==> src/rtl/mem_arb_pkg.sv <==
// mem_arb_pkg: shared FSM states, requester IDs and boolean constants for mem_arb
package mem_arb_pkg;
  typedef enum logic [1:0] {
    IDLE     = 2'd0,
    WAIT_IF  = 2'd1,
    WAIT_LSU = 2'd2
  } arb_state_e;
  localparam logic ARB_ID_IF  = 1'b0;
  localparam logic ARB_ID_LSU = 1'b1;
  localparam logic TRUE       = 1'b1;
  localparam logic FALSE      = 1'b0;
endpackage

==> src/rtl/mem_arb_pick.sv <==
// mem_arb_pick: 2-way IF/LSU winner selector; ARB_RR_EN turns tie-breaking into round-robin
module mem_arb_pick
  import mem_arb_pkg::*;
(
  input  logic if_req_i,
  input  logic lsu_req_i,
`ifdef ARB_RR_EN
  input  logic last_i,
`endif
  output logic any_o,
  output logic win_o
);
  // Winner among active requesters; a tie goes to LSU, or away from the last winner when rotating
  always_comb begin
    any_o = if_req_i | lsu_req_i;
`ifdef ARB_RR_EN
    win_o = (if_req_i & lsu_req_i) ? (last_i == ARB_ID_LSU ? ARB_ID_IF : ARB_ID_LSU)
                                   : (lsu_req_i ? ARB_ID_LSU : ARB_ID_IF);
`else
    win_o = lsu_req_i ? ARB_ID_LSU : ARB_ID_IF;
`endif
  end
endmodule

==> src/rtl/mem_arb.sv <==
// mem_arb: IF/LSU arbiter onto one memory bus, one transaction outstanding; ARB_RR_EN enables round-robin ties
module mem_arb
  import mem_arb_pkg::*;
#(
  parameter int ADDR_W = 32,
  parameter int DATA_W = 32
) (
  input  logic                clk,
  input  logic                rst_n,
  input  logic                if_req,
  input  logic [ADDR_W-1:0]   if_addr,
  output logic                if_gnt,
  output logic                if_rvalid,
  output logic [DATA_W-1:0]   if_rdata,
  input  logic                lsu_req,
  input  logic                lsu_we,
  input  logic [ADDR_W-1:0]   lsu_addr,
  input  logic [DATA_W-1:0]   lsu_wdata,
  input  logic [DATA_W/8-1:0] lsu_be,
  output logic                lsu_gnt,
  output logic                lsu_rvalid,
  output logic [DATA_W-1:0]   lsu_rdata,
  output logic                bus_req,
  output logic                bus_we,
  output logic [ADDR_W-1:0]   bus_addr,
  output logic [DATA_W-1:0]   bus_wdata,
  output logic [DATA_W/8-1:0] bus_be,
  input  logic                bus_gnt,
  input  logic                bus_rvalid,
  input  logic [DATA_W-1:0]   bus_rdata,
  output logic                arb_busy
);
  arb_state_e state_q;
  logic       any;
  logic       win;
  logic       sel_lsu;
`ifdef ARB_RR_EN
  logic       last_grant_q;
  mem_arb_pick u_pick (
    .if_req_i (if_req),
    .lsu_req_i(lsu_req),
    .last_i   (last_grant_q),
    .any_o    (any),
    .win_o    (win)
  );
  // Remember the most recent winner so the next tie goes the other way
  always_ff @(posedge clk or negedge rst_n)
    if (!rst_n) last_grant_q <= ARB_ID_LSU;
    else if (bus_req && bus_gnt) last_grant_q <= win;
`else
  mem_arb_pick u_pick (
    .if_req_i (if_req),
    .lsu_req_i(lsu_req),
    .any_o    (any),
    .win_o    (win)
  );
`endif
  // Claim the bus on a granted request, release it when the response arrives
  always_ff @(posedge clk or negedge rst_n)
    if (!rst_n) state_q <= IDLE;
    else case (state_q)
      IDLE:    if (bus_req && bus_gnt) state_q <= (win == ARB_ID_LSU) ? WAIT_LSU : WAIT_IF;
      default: if (bus_rvalid) state_q <= IDLE;
    endcase
  // Winner drives the bus combinationally while idle; payload is zeroed whenever no request
  always_comb begin
    sel_lsu    = (win == ARB_ID_LSU);
    bus_req    = rst_n & (state_q == IDLE) & any;
    bus_we     = bus_req & sel_lsu & lsu_we;
    bus_addr   = !bus_req ? '0 : (sel_lsu ? lsu_addr : if_addr);
    bus_wdata  = (bus_req & sel_lsu) ? lsu_wdata : '0;
    bus_be     = (bus_req & sel_lsu) ? lsu_be : '0;
    if_gnt     = bus_req & ~sel_lsu & bus_gnt;
    lsu_gnt    = bus_req & sel_lsu & bus_gnt;
    if_rvalid  = (state_q == WAIT_IF) & bus_rvalid;
    lsu_rvalid = (state_q == WAIT_LSU) & bus_rvalid;
    if_rdata   = bus_rdata;
    lsu_rdata  = bus_rdata;
    arb_busy   = (state_q != IDLE) | lsu_req | if_req;
  end
endmodule

==> config.mk <==
export PLATFORM = ihp-sg13g2
export DESIGN_NAME = mem_arb
export DESIGN_NICKNAME = d
export VERILOG_FILES = /design/src/rtl/mem_arb_pkg.sv /design/src/rtl/mem_arb_pick.sv /design/src/rtl/mem_arb.sv
export SDC_FILE = /design/constraint.sdc
export NUM_CORES = 1
export LEC_CHECK = 0
export ABC_AREA = 1
export BUFFER_PORTS_ARGS = -buffer_cell sg13g2_buf_4
export CORE_MARGIN = 22
export CORE_UTILIZATION = 25
export CTS_BUF_LIST = sg13g2_buf_16
export CTS_CLUSTER_SIZE = 6
export DETAILED_ROUTE_END_ITERATION = 10
export PLACE_DENSITY = 0.88
export REMOVE_ABC_BUFFERS = 1
export SYNTH_ARGS = -nofsm -noshare
export SYNTH_HDL_FRONTEND = slang
export SYNTH_SLANG_ARGS = --single-unit
==> constraint.sdc <==
create_clock -name clk -period 0.8 [get_ports clk]
set_input_delay 0 -clock clk [delete_from_list [all_inputs] [get_ports clk]]
set_output_delay 0 -clock clk [all_outputs]
set_load 0.02 [all_outputs]
== Word level (Yosys, flattened, before mapping) ==
Index checks and enable logic that the tools add are counted.
Storage, ports and cells
  bits in registers: 2
  output and inout port bits: 139
  logic and storage cells: 31
Operators by class
  equal/unequal tests: 3
  mux-type cells: 9
  bitwise gates (word level): 13
  reductions and logical operators: 5
Operators by type and width (count)
  $mux W32: 3
  $and A1 B1 Y1: 9
  $mux W2: 4
  $mux W4: 1
  $reduce_bool A2 Y1: 2
  $or A1 B1 Y1: 3
  $eq A2 B1 Y1 const B: 1
  $eq A2 B2 Y1 const B: 1
  $logic_not A2 Y1: 1
  $ne A2 B2 Y1 const B: 1
  $reduce_and A2 Y1: 1
  $logic_and A1 B1 Y1: 1
  $mux W1: 1
  $not A1 Y1: 1

== Depth between registers and ports, before layout ==
Gate-level depths: netlist of run 1.
  word-level depth: 6
  mapped depth: 7
  depth with buffers taken out: 5

== By module ==
A second synthesis of run 1 with hierarchy kept.
Unflattened totals
  cell total of the unflattened synthesis: 240
  area, all modules: 2102.9 sq um
Modules (own cells, without submodules)
  mem_arb: times used 1, cells an instance 236, area each 2070.2 sq um, sequential area each 98.0 sq um
  mem_arb_pick: times used 1, cells an instance 4, area each 32.7 sq um, sequential area each 0.0 sq um

== Worst setup path before layout of run 1 ==
No wires, ideal clock.
  kind: flip-flop to output port
  start: register state_q[0]
  end: output bus_be[0]
  arrival time: 0.736 ns
  path slack: 0.064 ns
  stages on the path, launching flop included: 8
  cell sequence: dfrbpq_1 -> nor2_2 -> inv_1 -> nor2_2 -> buf_8 -> inv_4 -> buf_4 -> nor2b_1
On the way
  cells in the longest elaborated chain, start to end: 5
Ends and longest elaborated chain
  start, declared: RTL line mem_arb.sv:33  | arb_state_e state_q;
  start signal, assigned: RTL line mem_arb.sv:62  | IDLE: if (bus_req && bus_gnt) state_q <= (win == ARB_ID_LSU) ? WAIT_LSU : WAIT_IF;
  $logic_not A2 Y1: RTL line mem_arb.sv:68  | bus_req = rst_n & (state_q == IDLE) & any;
  $and A1 B1 Y1 (2 in series): RTL line mem_arb.sv:68
  $and A1 B1 Y1: RTL line mem_arb.sv:72  | bus_be = (bus_req & sel_lsu) ? lsu_be : '0;
  $mux W4: RTL line mem_arb.sv:72
  end, declared: RTL line mem_arb.sv:27  | output logic [DATA_W/8-1:0] bus_be,
No other way between the ends.

== Worst setup path after layout of run 1 ==
  start: register state_q[1]
  end: output bus_be[2]
The elaborated chain is that of the path after synthesis.

==> results of run 1 <==
==> power groups by stage <==
stage | Sequential, W | Combinational (W) | Clock, W
2_1_floorplan | 0.000152 | 0.000333 | 0
3_3_place_gp | 0.000151 | 0.00104 | 0
3_5_place_dp | 0.000152 | 0.00105 | 0
4_1_cts | 0.000154 | 0.00136 | 0.000636
5_1_grt | 0.000154 | 0.00167 | 0.000643
6_report | 0.000154 | 0.00160 | 0.000629
==> metal layers <==
layer   GRT usage (%)  vias to the layer above  wire (um)
Metal1              -                      952          -
Metal2           21.1                      968       6640
Metal3           19.5                       82       8120
Metal4              0                       31        397
Metal5           3.28                        -       1190
==> worst max-delay path, delay by kind of cell, from the launching register on <==
kind	cells	cell delay, ns
buffers and inverters	5	0.40
flip-flops	1	0.19
AND/OR/NAND/NOR	3	0.24
==> how the worst max path moves through the flow <==
stage / endpoint / from / slack, ns
final: bus_be[2] / state_q[1]$_DFFE_PN0P_ / -0.14
after detailed placement: bus_wdata[10] / state_q[0]$_DFFE_PN0P_ / -0.09
after global routing: bus_be[2] / state_q[0]$_DFFE_PN0P_ / -0.21
after floorplan: bus_be[0] / state_q[0]$_DFFE_PN0P_ / -0.32
after CTS: bus_wdata[8] / state_q[1]$_DFFE_PN0P_ / -0.12
after global placement: bus_wdata[15] / state_q[0]$_DFFE_PN0P_ / -0.02
==> cells by family after synthesis <==
family / share of synthesized area (%)
AO/OA/AOI/OAI: 0.442
buffers and inverters: 35.3
flip-flops: 4.77
AND/OR/NAND/NOR: 59.5
==> repair_timing <==
item / in CTS / in global routing
pin swaps: 2 / 7
resized for setup: 126 / 74
setup endpoints to repair: 72 / 75
setup buffers: 10 / 3
==> final cells by class <==
type                       count  area (um^2)  area share (%)
clock buffer                   3          136            2.29
inverter                       6         65.3            1.10
multi-input combinational    148         1560            26.3
sequential                     2          102            1.71
timing repair buffer         219         4090            68.6
==> per-stage QoR <==
stage          power [W]  worst slack (ns)
4_1_cts          0.00215            -0.117
3_3_place_gp     0.00119           -0.0165
3_5_place_dp     0.00121           -0.0875
2_1_floorplan   0.000485            -0.321
5_1_grt          0.00246            -0.211
6_report         0.00238            -0.139
==> cells in the mapped netlist (all sizes together) <==
master,instances,share of area (%)
o21ai,1,0.44
inv,6,1.9
nor3,2,1.2
and3,1,0.62
buf,78,33
nand2,69,24
nor2,3,1.4
and2,1,0.44
dfrbpq,2,4.8
nand3,33,15
nor2b,38,17
==> results_dict.tcl, run 1 <==
set metrics [dict create \
    path_class "reg2out" \
    ant_nets 0 \
    max_clock_freq_mhz 1060 \
    vias 2033 \
    cts_inserted_buffers 3 \
    cts.hold.buffers_added 0 \
    yosys_warnings 1 \
    grt_overflow 0 \
    drive_gt1_share_pct 83.1 \
    grt_max_degree 9 \
    rows 23 \
    h-tree-depth 1 \
    die_area_mm2 0.0181 \
    p_int_w 0.00171 \
    setup_viol 72 \
    crit_path_cell_trace "nor2_2 > inv_2 > nor2_2 > buf_8 > inv_16 > buf_1 > nor2b_1 > buf_4" \
    syn-cell-area_mm2 0.00205 \
    area_delta_synth_final_pct 190 \
    drc 0 \
    hp-start "bus_rdata[15]" \
    cp.required_ns 0.80 \
    cpPeakStageDelay_ns 0.19 \
    drt_wl_total_um 16300 \
    min_to "lsu_rdata[15]" \
    drv_fanout 0 \
    pwr-share-seq_pct 6.5 \
    final_cells 378 \
    netlist-cell-type-count 17 \
    path_common_cell "nor2_2" \
    min_path_type "in2out" \
    clkTransAtPathRegs_ns 0.02 \
    p_leak_nw 236 \
    start_kind "register" \
    diodes 0 \
    crit_fanout 8 \
    dp_hpwl_um 12400 \
    power.density_mw_per_mm2 400 \
    synth_cells 234 \
    finalCritPeriodShare_pct 117 \
    worst_r2r_endpoint "state_q[1]$_DFFE_PN0P_" \
    largest_reg_flops 2 \
    min_path_cells 0 \
    wl_per_cell_um 43.2 \
    arrival_ns 0.94 \
    fin_crit_ns 0.939 \
    finalClockSkew_ns 0.000484 \
    clockBufferDepth 2 \
    ys_ff_latch 2 \
    track_usage_pct 11.1 \
    cp-end-kind "output pin" \
    drv_slew 0 \
    antenna_found_initial 0 \
    cts-root-buf "buf_16" \
    regMostFlops "state_q" \
    hold_viol_final 0 \
    coreArea_mm2 0.00785 \
    r2r_start "state_q[1]$_DFFE_PN0P_" \
    slew_headroom_pct 93.6 \
    place_area_mm2 0.00436 \
    largest_registers "state_q: 2 flops" \
    dp.cells 366 \
    switching_share_pct 28.3 \
    layout_commonest_cell "buf_4" \
    failed_checks "setup timing" \
    fin_nets 519 \
    setup_ws_ns -0.139 \
    drv_cap 0 \
    cts_tree "built" \
    irDropWorstVdd_v 0.00316 \
    final_core_util_pct 75.9 \
    fin_tns_setup_ns -6.94 \
    dr.pass1.iters 4 \
    grt_pass1_vias 2121 \
    tightest_slew_ns 0.160 \
    rsz0062_at_grt "yes" \
    fillers 285 \
    port_buffers 181 \
    die_h_um 135 \
    start_util_pct 26.2 \
    netSwitchingPower_w 0.000673 \
    r2r_slack_ns -0.03 \
    cts_sinks 2 \
    final_area_mm2 0.00595 \
    taps 0 \
    syn_area_per_cell_um2 8.78 \
    gp_congestion 0.659 \
    die_x_um 135 \
    clkPwrFrac_pct 26.4 \
    combPwrFrac_pct 67.1 \
    drtIter0Drc 146 \
    pin_count 278 \
    layout_common_cells "buf_4, buf_8, nand2_2" \
    ys_seq_area_share_pct 4.77 \
    grt_pass1_wl_um 19700 \
    reg2reg_depth 7 \
    outcome "complete, but fails checks" \
    slowest_stage "dfrbpq_2" \
    clk_latency_ns 0.11 \
    vias_per_cell 5.38 \
    whs_ns 0.0000369 \
]
Note: power is estimated with default switching activity, not from simulation.
==> run 2: changes to the inputs <==
Settings changed: SETUP_SLACK_MARGIN from default to 0.15.
==> run 2 against run 1 <==
  * The flow still finishes with violations (setup timing)
  * Highest routed layer unchanged
  * Critical endpoint unchanged
  * Die area unchanged
  * Critical path type unchanged
  * Global-route usage barely moved
  * Core utilization rose by 0.69 points
  * Cell count up 1.1%
==> results_dict.tcl, run 2 (synthesized netlist as in run 1, its figures left out) <==
set metrics [dict create \
    fillers 282 \
    area_delta_synth_final_pct 192 \
    crit_buf_inv 5 \
    rows 23 \
    dr.pass1.iters 4 \
    path_class "reg2out" \
    setup_ws_ns -0.139 \
    grt_overflow 0 \
    crit_path_cell_trace "nor2_2 > inv_2 > nor2_2 > buf_8 > inv_16 > buf_1 > nor2b_1 > buf_4" \
    cp.required_ns 0.80 \
    ant_nets 0 \
    regMostFlops "state_q" \
    die_x_um 135 \
    largest_registers "state_q: 2 flops" \
    vias 2050 \
    outcome "complete, but fails checks" \
    grt_max_degree 9 \
    start_kind "register" \
    pin_count 278 \
    cts_tree "built" \
    coreArea_mm2 0.00785 \
    drv_cap 0 \
    diodes 0 \
    clockBufferDepth 2 \
    drc 0 \
    drive_gt1_share_pct 83.5 \
    failed_checks "setup timing" \
    start_util_pct 26.2 \
    regArea_um2 102 \
    wl_per_cell_um 42.7 \
    tightest_slew_ns 0.145 \
    p_leak_nw 233 \
    h-tree-depth 1 \
    cpPeakStageDelay_ns 0.19 \
    place_area_mm2 0.00436 \
    vias_per_cell 5.37 \
    drtIter0Drc 159 \
    clkTransAtPathRegs_ns 0.02 \
    die_area_mm2 0.0181 \
    cp-end-kind "output pin" \
    min_path_type "in2out" \
    finalCritPeriodShare_pct 117 \
    layout_commonest_cell "buf_4" \
    wl_metal2_um 6590 \
    arrival_ns 0.94 \
    drv_slew 0 \
    antenna_found_initial 0 \
    drt_wl_total_um 16300 \
    die_h_um 135 \
    grt_pass1_wl_um 19700 \
    crit_fanout 8 \
    fin_crit_ns 0.939 \
    irDropWorstVdd_v 0.00316 \
    dp_hpwl_um 12400 \
    layout_common_cells "buf_4, buf_8, nand2_2" \
    cts-root-buf "buf_16" \
    slew_headroom_pct 94.2 \
    final_area_mm2 0.00601 \
    finalClockSkew_ns 0.000522 \
    slowest_stage "dfrbpq_2" \
    track_usage_pct 11.0 \
    grt_pass1_vias 2122 \
    path_common_cell "nor2_2" \
    clk_latency_ns 0.11 \
    largest_reg_flops 2 \
    whs_ns 0.0000399 \
    crit_family "buffers and inverters" \
    power.density_mw_per_mm2 400 \
    multi_input_area_mm2 0.00157 \
    drv_fanout 0 \
    cts_sinks 2 \
    setup_viol 74 \
    port_buffers 181 \
    final_core_util_pct 76.6 \
    max_clock_freq_mhz 1060 \
    gp_congestion 0.659 \
    hold_viol_final 0 \
    taps 0 \
    rsz0062_at_grt "yes" \
    cts.hold.buffers_added 0 \
    fin_nets 523 \
    cts_inserted_buffers 3 \
    power_w 0.00240 \
    wl_metal4_um 404 \
    route.metal3.wl_um 8120 \
]
## run 2: cell types whose count changed in the layout (fill, tap and decap cells not counted)
cell     delta
buf_4       -1
nor3_2      +1
nor3_1      -1
inv_1       -1
buf_8       +1
buf_2       +2
nand2_1     -1
nand2_2     +1
inv_2       +1
buf_1       +2
## run 2: area by class of cell
type	count	share of cell area [%]
multi-input cells	148	26.2
flip-flops and latches	2	1.69
inverters	6	1.12
clock buffers	3	2.27
repair buffers	223	68.7
## run 2: power by group
part	internal [W]	switching [W]
combinational	0.00103	0.000587
clock	0.000543	0.0000876
sequential	0.000149	0.00000513
total	0.00172	0.000680
## run 2: layer usage
metal | vias up | part of all wire, % | GRT usage [%]
Metal1 | 959 | - | -
Metal5 | - | 7.3 | 3.28
Metal2 | 974 | 40 | 21.0
Metal4 | 33 | 2.5 | 0
Metal3 | 84 | 50 | 19.5
## run 2: path summary, 6_finish.rpt
check                                  startpoint                endpoint  slack [ns]  cells past startpoint
min reg2reg                state_q[1]$_DFFE_PN0P_  state_q[1]$_DFFE_PN0P_        0.41                      3
min                                 bus_rdata[15]           lsu_rdata[15]     0.00004                      0
max reg2reg                state_q[1]$_DFFE_PN0P_  state_q[1]$_DFFE_PN0P_       -0.03                      7
min in group asynchronous                   rst_n  state_q[0]$_DFFE_PN0P_        0.07                      1
max in group asynchronous                   rst_n  state_q[1]$_DFFE_PN0P_        0.71                      1
max                        state_q[1]$_DFFE_PN0P_               bus_be[2]       -0.14                      8
## run 2: timing repair
item	in CTS	in global routing
gates resized for setup	127	79
setup buffers	10	3
pin swaps	2	8
endpoints found under the setup margin	76	77
## run 2: metrics by stage
| step | setup slack [ns] | std cells | TNS (ns) |
|---|---|---|---|
| after floorplan | -0.321 | 156 | -19.23 |
| after global placement | -0.0165 | 366 | -0.174 |
| after detailed placement | -0.0875 | 366 | -1.42 |
| after CTS | -0.117 | 379 | -6.86 |
| after global routing | -0.211 | 382 | -10.63 |
| final | -0.139 | 382 | -6.81 |
==> run 3: changes to the inputs <==
Settings changed: CORE_ASPECT_RATIO from default to 1.75.
==> run 3 against run 2 <==
  * The run still ends with setup timing unresolved
  * Core utilization decreased by 3.5 points
  * Clock skew increased by 0.0010 ns
  * Total power fell by 2.9%
  * Register-to-register slack got worse by 0.09 ns
  * Hold slack is essentially flat
  * Count of clock-buffer cells in the layout did not move
  * Routed wire length down 4.7%
  * Die area grew 1.7%
  * Combinational power fell by 5%
==> results_dict.tcl, run 3 (synthesized netlist as in run 1, its figures left out) <==
set metrics [dict create \
    clk_latency_ns 0.12 \
    grt_overflow 0 \
    cts_inserted_buffers 3 \
    rows 31 \
    clkTransAtPathRegs_ns 0.02 \
    area_delta_synth_final_pct 184 \
    crit_buf_inv 5 \
    crit_fanout 7 \
    antenna_found_initial 0 \
    r2r_start "state_q[0]$_DFFE_PN0P_" \
    coreArea_mm2 0.00799 \
    worst_r2r_endpoint "state_q[0]$_DFFE_PN0P_" \
    min_path_cells 0 \
    vias 2122 \
    crit_path_cell_trace "nor2_2 > inv_2 > nor2_2 > inv_4 > buf_1 > buf_8 > nor2b_1 > buf_4" \
    combPwrFrac_pct 66.2 \
    hp-start "bus_rdata[0]" \
    grt_pass1_vias 2055 \
    port_buffers 181 \
    slew_headroom_pct 93.7 \
    cp-end-kind "output pin" \
    cpPeakStageDelay_ns 0.18 \
    h-tree-depth 1 \
    fin_tns_setup_ns -11.43 \
    layout_common_cells "buf_4, buf_8, nand2_2" \
    clockBufferDepth 2 \
    diodes 0 \
    wl_metal2_um 6860 \
    die_area_mm2 0.0184 \
    multi_input_area_mm2 0.00153 \
    regArea_um2 102 \
    grt_pass1_wl_um 19000 \
    drtIter0Drc 102 \
    die_x_um 113 \
    dp_hpwl_um 11900 \
    drc 0 \
    outcome "complete, but fails checks" \
    max_clock_freq_mhz 997 \
    drv_cap 0 \
    setup_viol 75 \
    min_path_type "in2out" \
    wl_metal4_um 468 \
    largest_registers "state_q: 2 flops" \
    cts_sinks 2 \
    wl_per_cell_um 39.1 \
    p_leak_nw 241 \
    finalCritPeriodShare_pct 125 \
    pin_count 278 \
    track_usage_pct 10.5 \
    r2r_slack_ns -0.12 \
    largest_reg_flops 2 \
    start_kind "register" \
    fin_nets 539 \
    fillers 332 \
    dr.pass1.iters 4 \
    arrival_ns 1.00 \
    final_core_util_pct 73.0 \
    path_class "reg2out" \
    grt_max_degree 9 \
    die_h_um 164 \
    drt_wl_total_um 15500 \
    hold_viol_final 0 \
    rsz0062_at_grt "yes" \
    netSwitchingPower_w 0.000667 \
    clkPwrFrac_pct 27.3 \
    taps 0 \
    cts_tree "built" \
    finalClockSkew_ns 0.00152 \
    final_cells 398 \
    failed_checks "setup timing" \
    cp.required_ns 0.80 \
    slowest_stage "dfrbpq_2" \
    irDropWorstVdd_v 0.00811 \
    start_util_pct 25.7 \
    pwr-share-seq_pct 6.6 \
    tightest_slew_ns 0.157 \
    path_common_cell "nor2_2" \
    route.metal3.wl_um 7220 \
    gp_congestion 0.657 \
    reg2reg_depth 7 \
    setup_ws_ns -0.203 \
    power.density_mw_per_mm2 400 \
    layout_commonest_cell "buf_4" \
    vias_per_cell 5.33 \
    cts-root-buf "buf_16" \
    p_int_w 0.00166 \
    fin_crit_ns 1.00 \
    drv_slew 0 \
    regMostFlops "state_q" \
    dp.cells 369 \
    crit_family "buffers and inverters" \
    drive_gt1_share_pct 77.9 \
    drv_fanout 0 \
    min_to "lsu_rdata[0]" \
    switching_share_pct 28.6 \
    ant_nets 0 \
]
[run 3: changes by cell type in the layout (fill, tap and decap cells not counted)]
cell,change
buf_1,+12
buf_16,-5
buf_2,+9
buf_4,+5
buf_8,-5
inv_16,-1
inv_4,+1
nand2_1,+6
nand2_2,-6
nor2b_1,+7
nor2b_2,-7
[run 3: metal layers]
metal   vias to the layer above  share of wire (%)  global-route usage (%)
Metal2                      991                 44                    21.7
Metal4                       37                3.0                       0
Metal3                      102                 46                    17.5
Metal5                        -                6.4                    2.71
Metal1                      992                  -                       -
[run 3: how the worst max path moves through the flow]
| stage | start | to | cells after the start |
|---|---|---|---|
| 2_1_floorplan | state_q[0]$_DFFE_PN0P_ | bus_be[0] | 5 |
| 3_3_place_gp | state_q[0]$_DFFE_PN0P_ | bus_addr[21] | 7 |
| 3_5_place_dp | state_q[0]$_DFFE_PN0P_ | bus_wdata[18] | 7 |
| 4_1_cts | state_q[1]$_DFFE_PN0P_ | bus_addr[26] | 7 |
| 5_1_grt | state_q[0]$_DFFE_PN0P_ | bus_addr[25] | 8 |
| 6_report | state_q[1]$_DFFE_PN0P_ | bus_wdata[21] | 8 |
[run 3: per-stage QoR]
| stage | power, W | setup WS, ns | area [um^2] | hold slack [ns] |
|---|---|---|---|---|
| 3_5_place_dp | 0.00119 | -0.0721 | 4330 | 0.000117 |
| 2_1_floorplan | 0.000485 | -0.321 | 1370 | 0 |
| 3_3_place_gp | 0.00117 | -0.0125 | 4330 | 0.000117 |
| 4_1_cts | 0.00211 | -0.168 | 5250 | 0.000117 |
| 6_report | 0.00233 | -0.203 | 5830 | 0.000116 |
| 5_1_grt | 0.00241 | -0.256 | 5830 | 0.000560 |
[run 3: final cells by class]
cell class | instances | area share, %
Clock buffer | 3 | 2.33
Sequential cell | 2 | 1.74
Inverter | 6 | 0.747
Timing Repair Buffer | 239 | 69.0
Multi-Input combinational cell | 148 | 26.2
[run 3: repair_timing]
action / in CTS / in global routing
gates resized for setup: 111 / 73
setup endpoints to repair: 76 / 77
endpoints found under the hold margin: 0 / 0
pin swaps: 4 / 7
setup buffers: 16 / 10
hold buffers: 0 / 0
[run 3: power by group through the flow]
stage / Sequential [W] / Clock [W] / Combinational, W
4_1_cts: 0.000152 / 0.000641 / 0.00132
3_3_place_gp: 0.000150 / 0 / 0.00102
5_1_grt: 0.000154 / 0.000651 / 0.00161
6_report: 0.000153 / 0.000635 / 0.00154
3_5_place_dp: 0.000151 / 0 / 0.00103
2_1_floorplan: 0.000152 / 0 / 0.000333
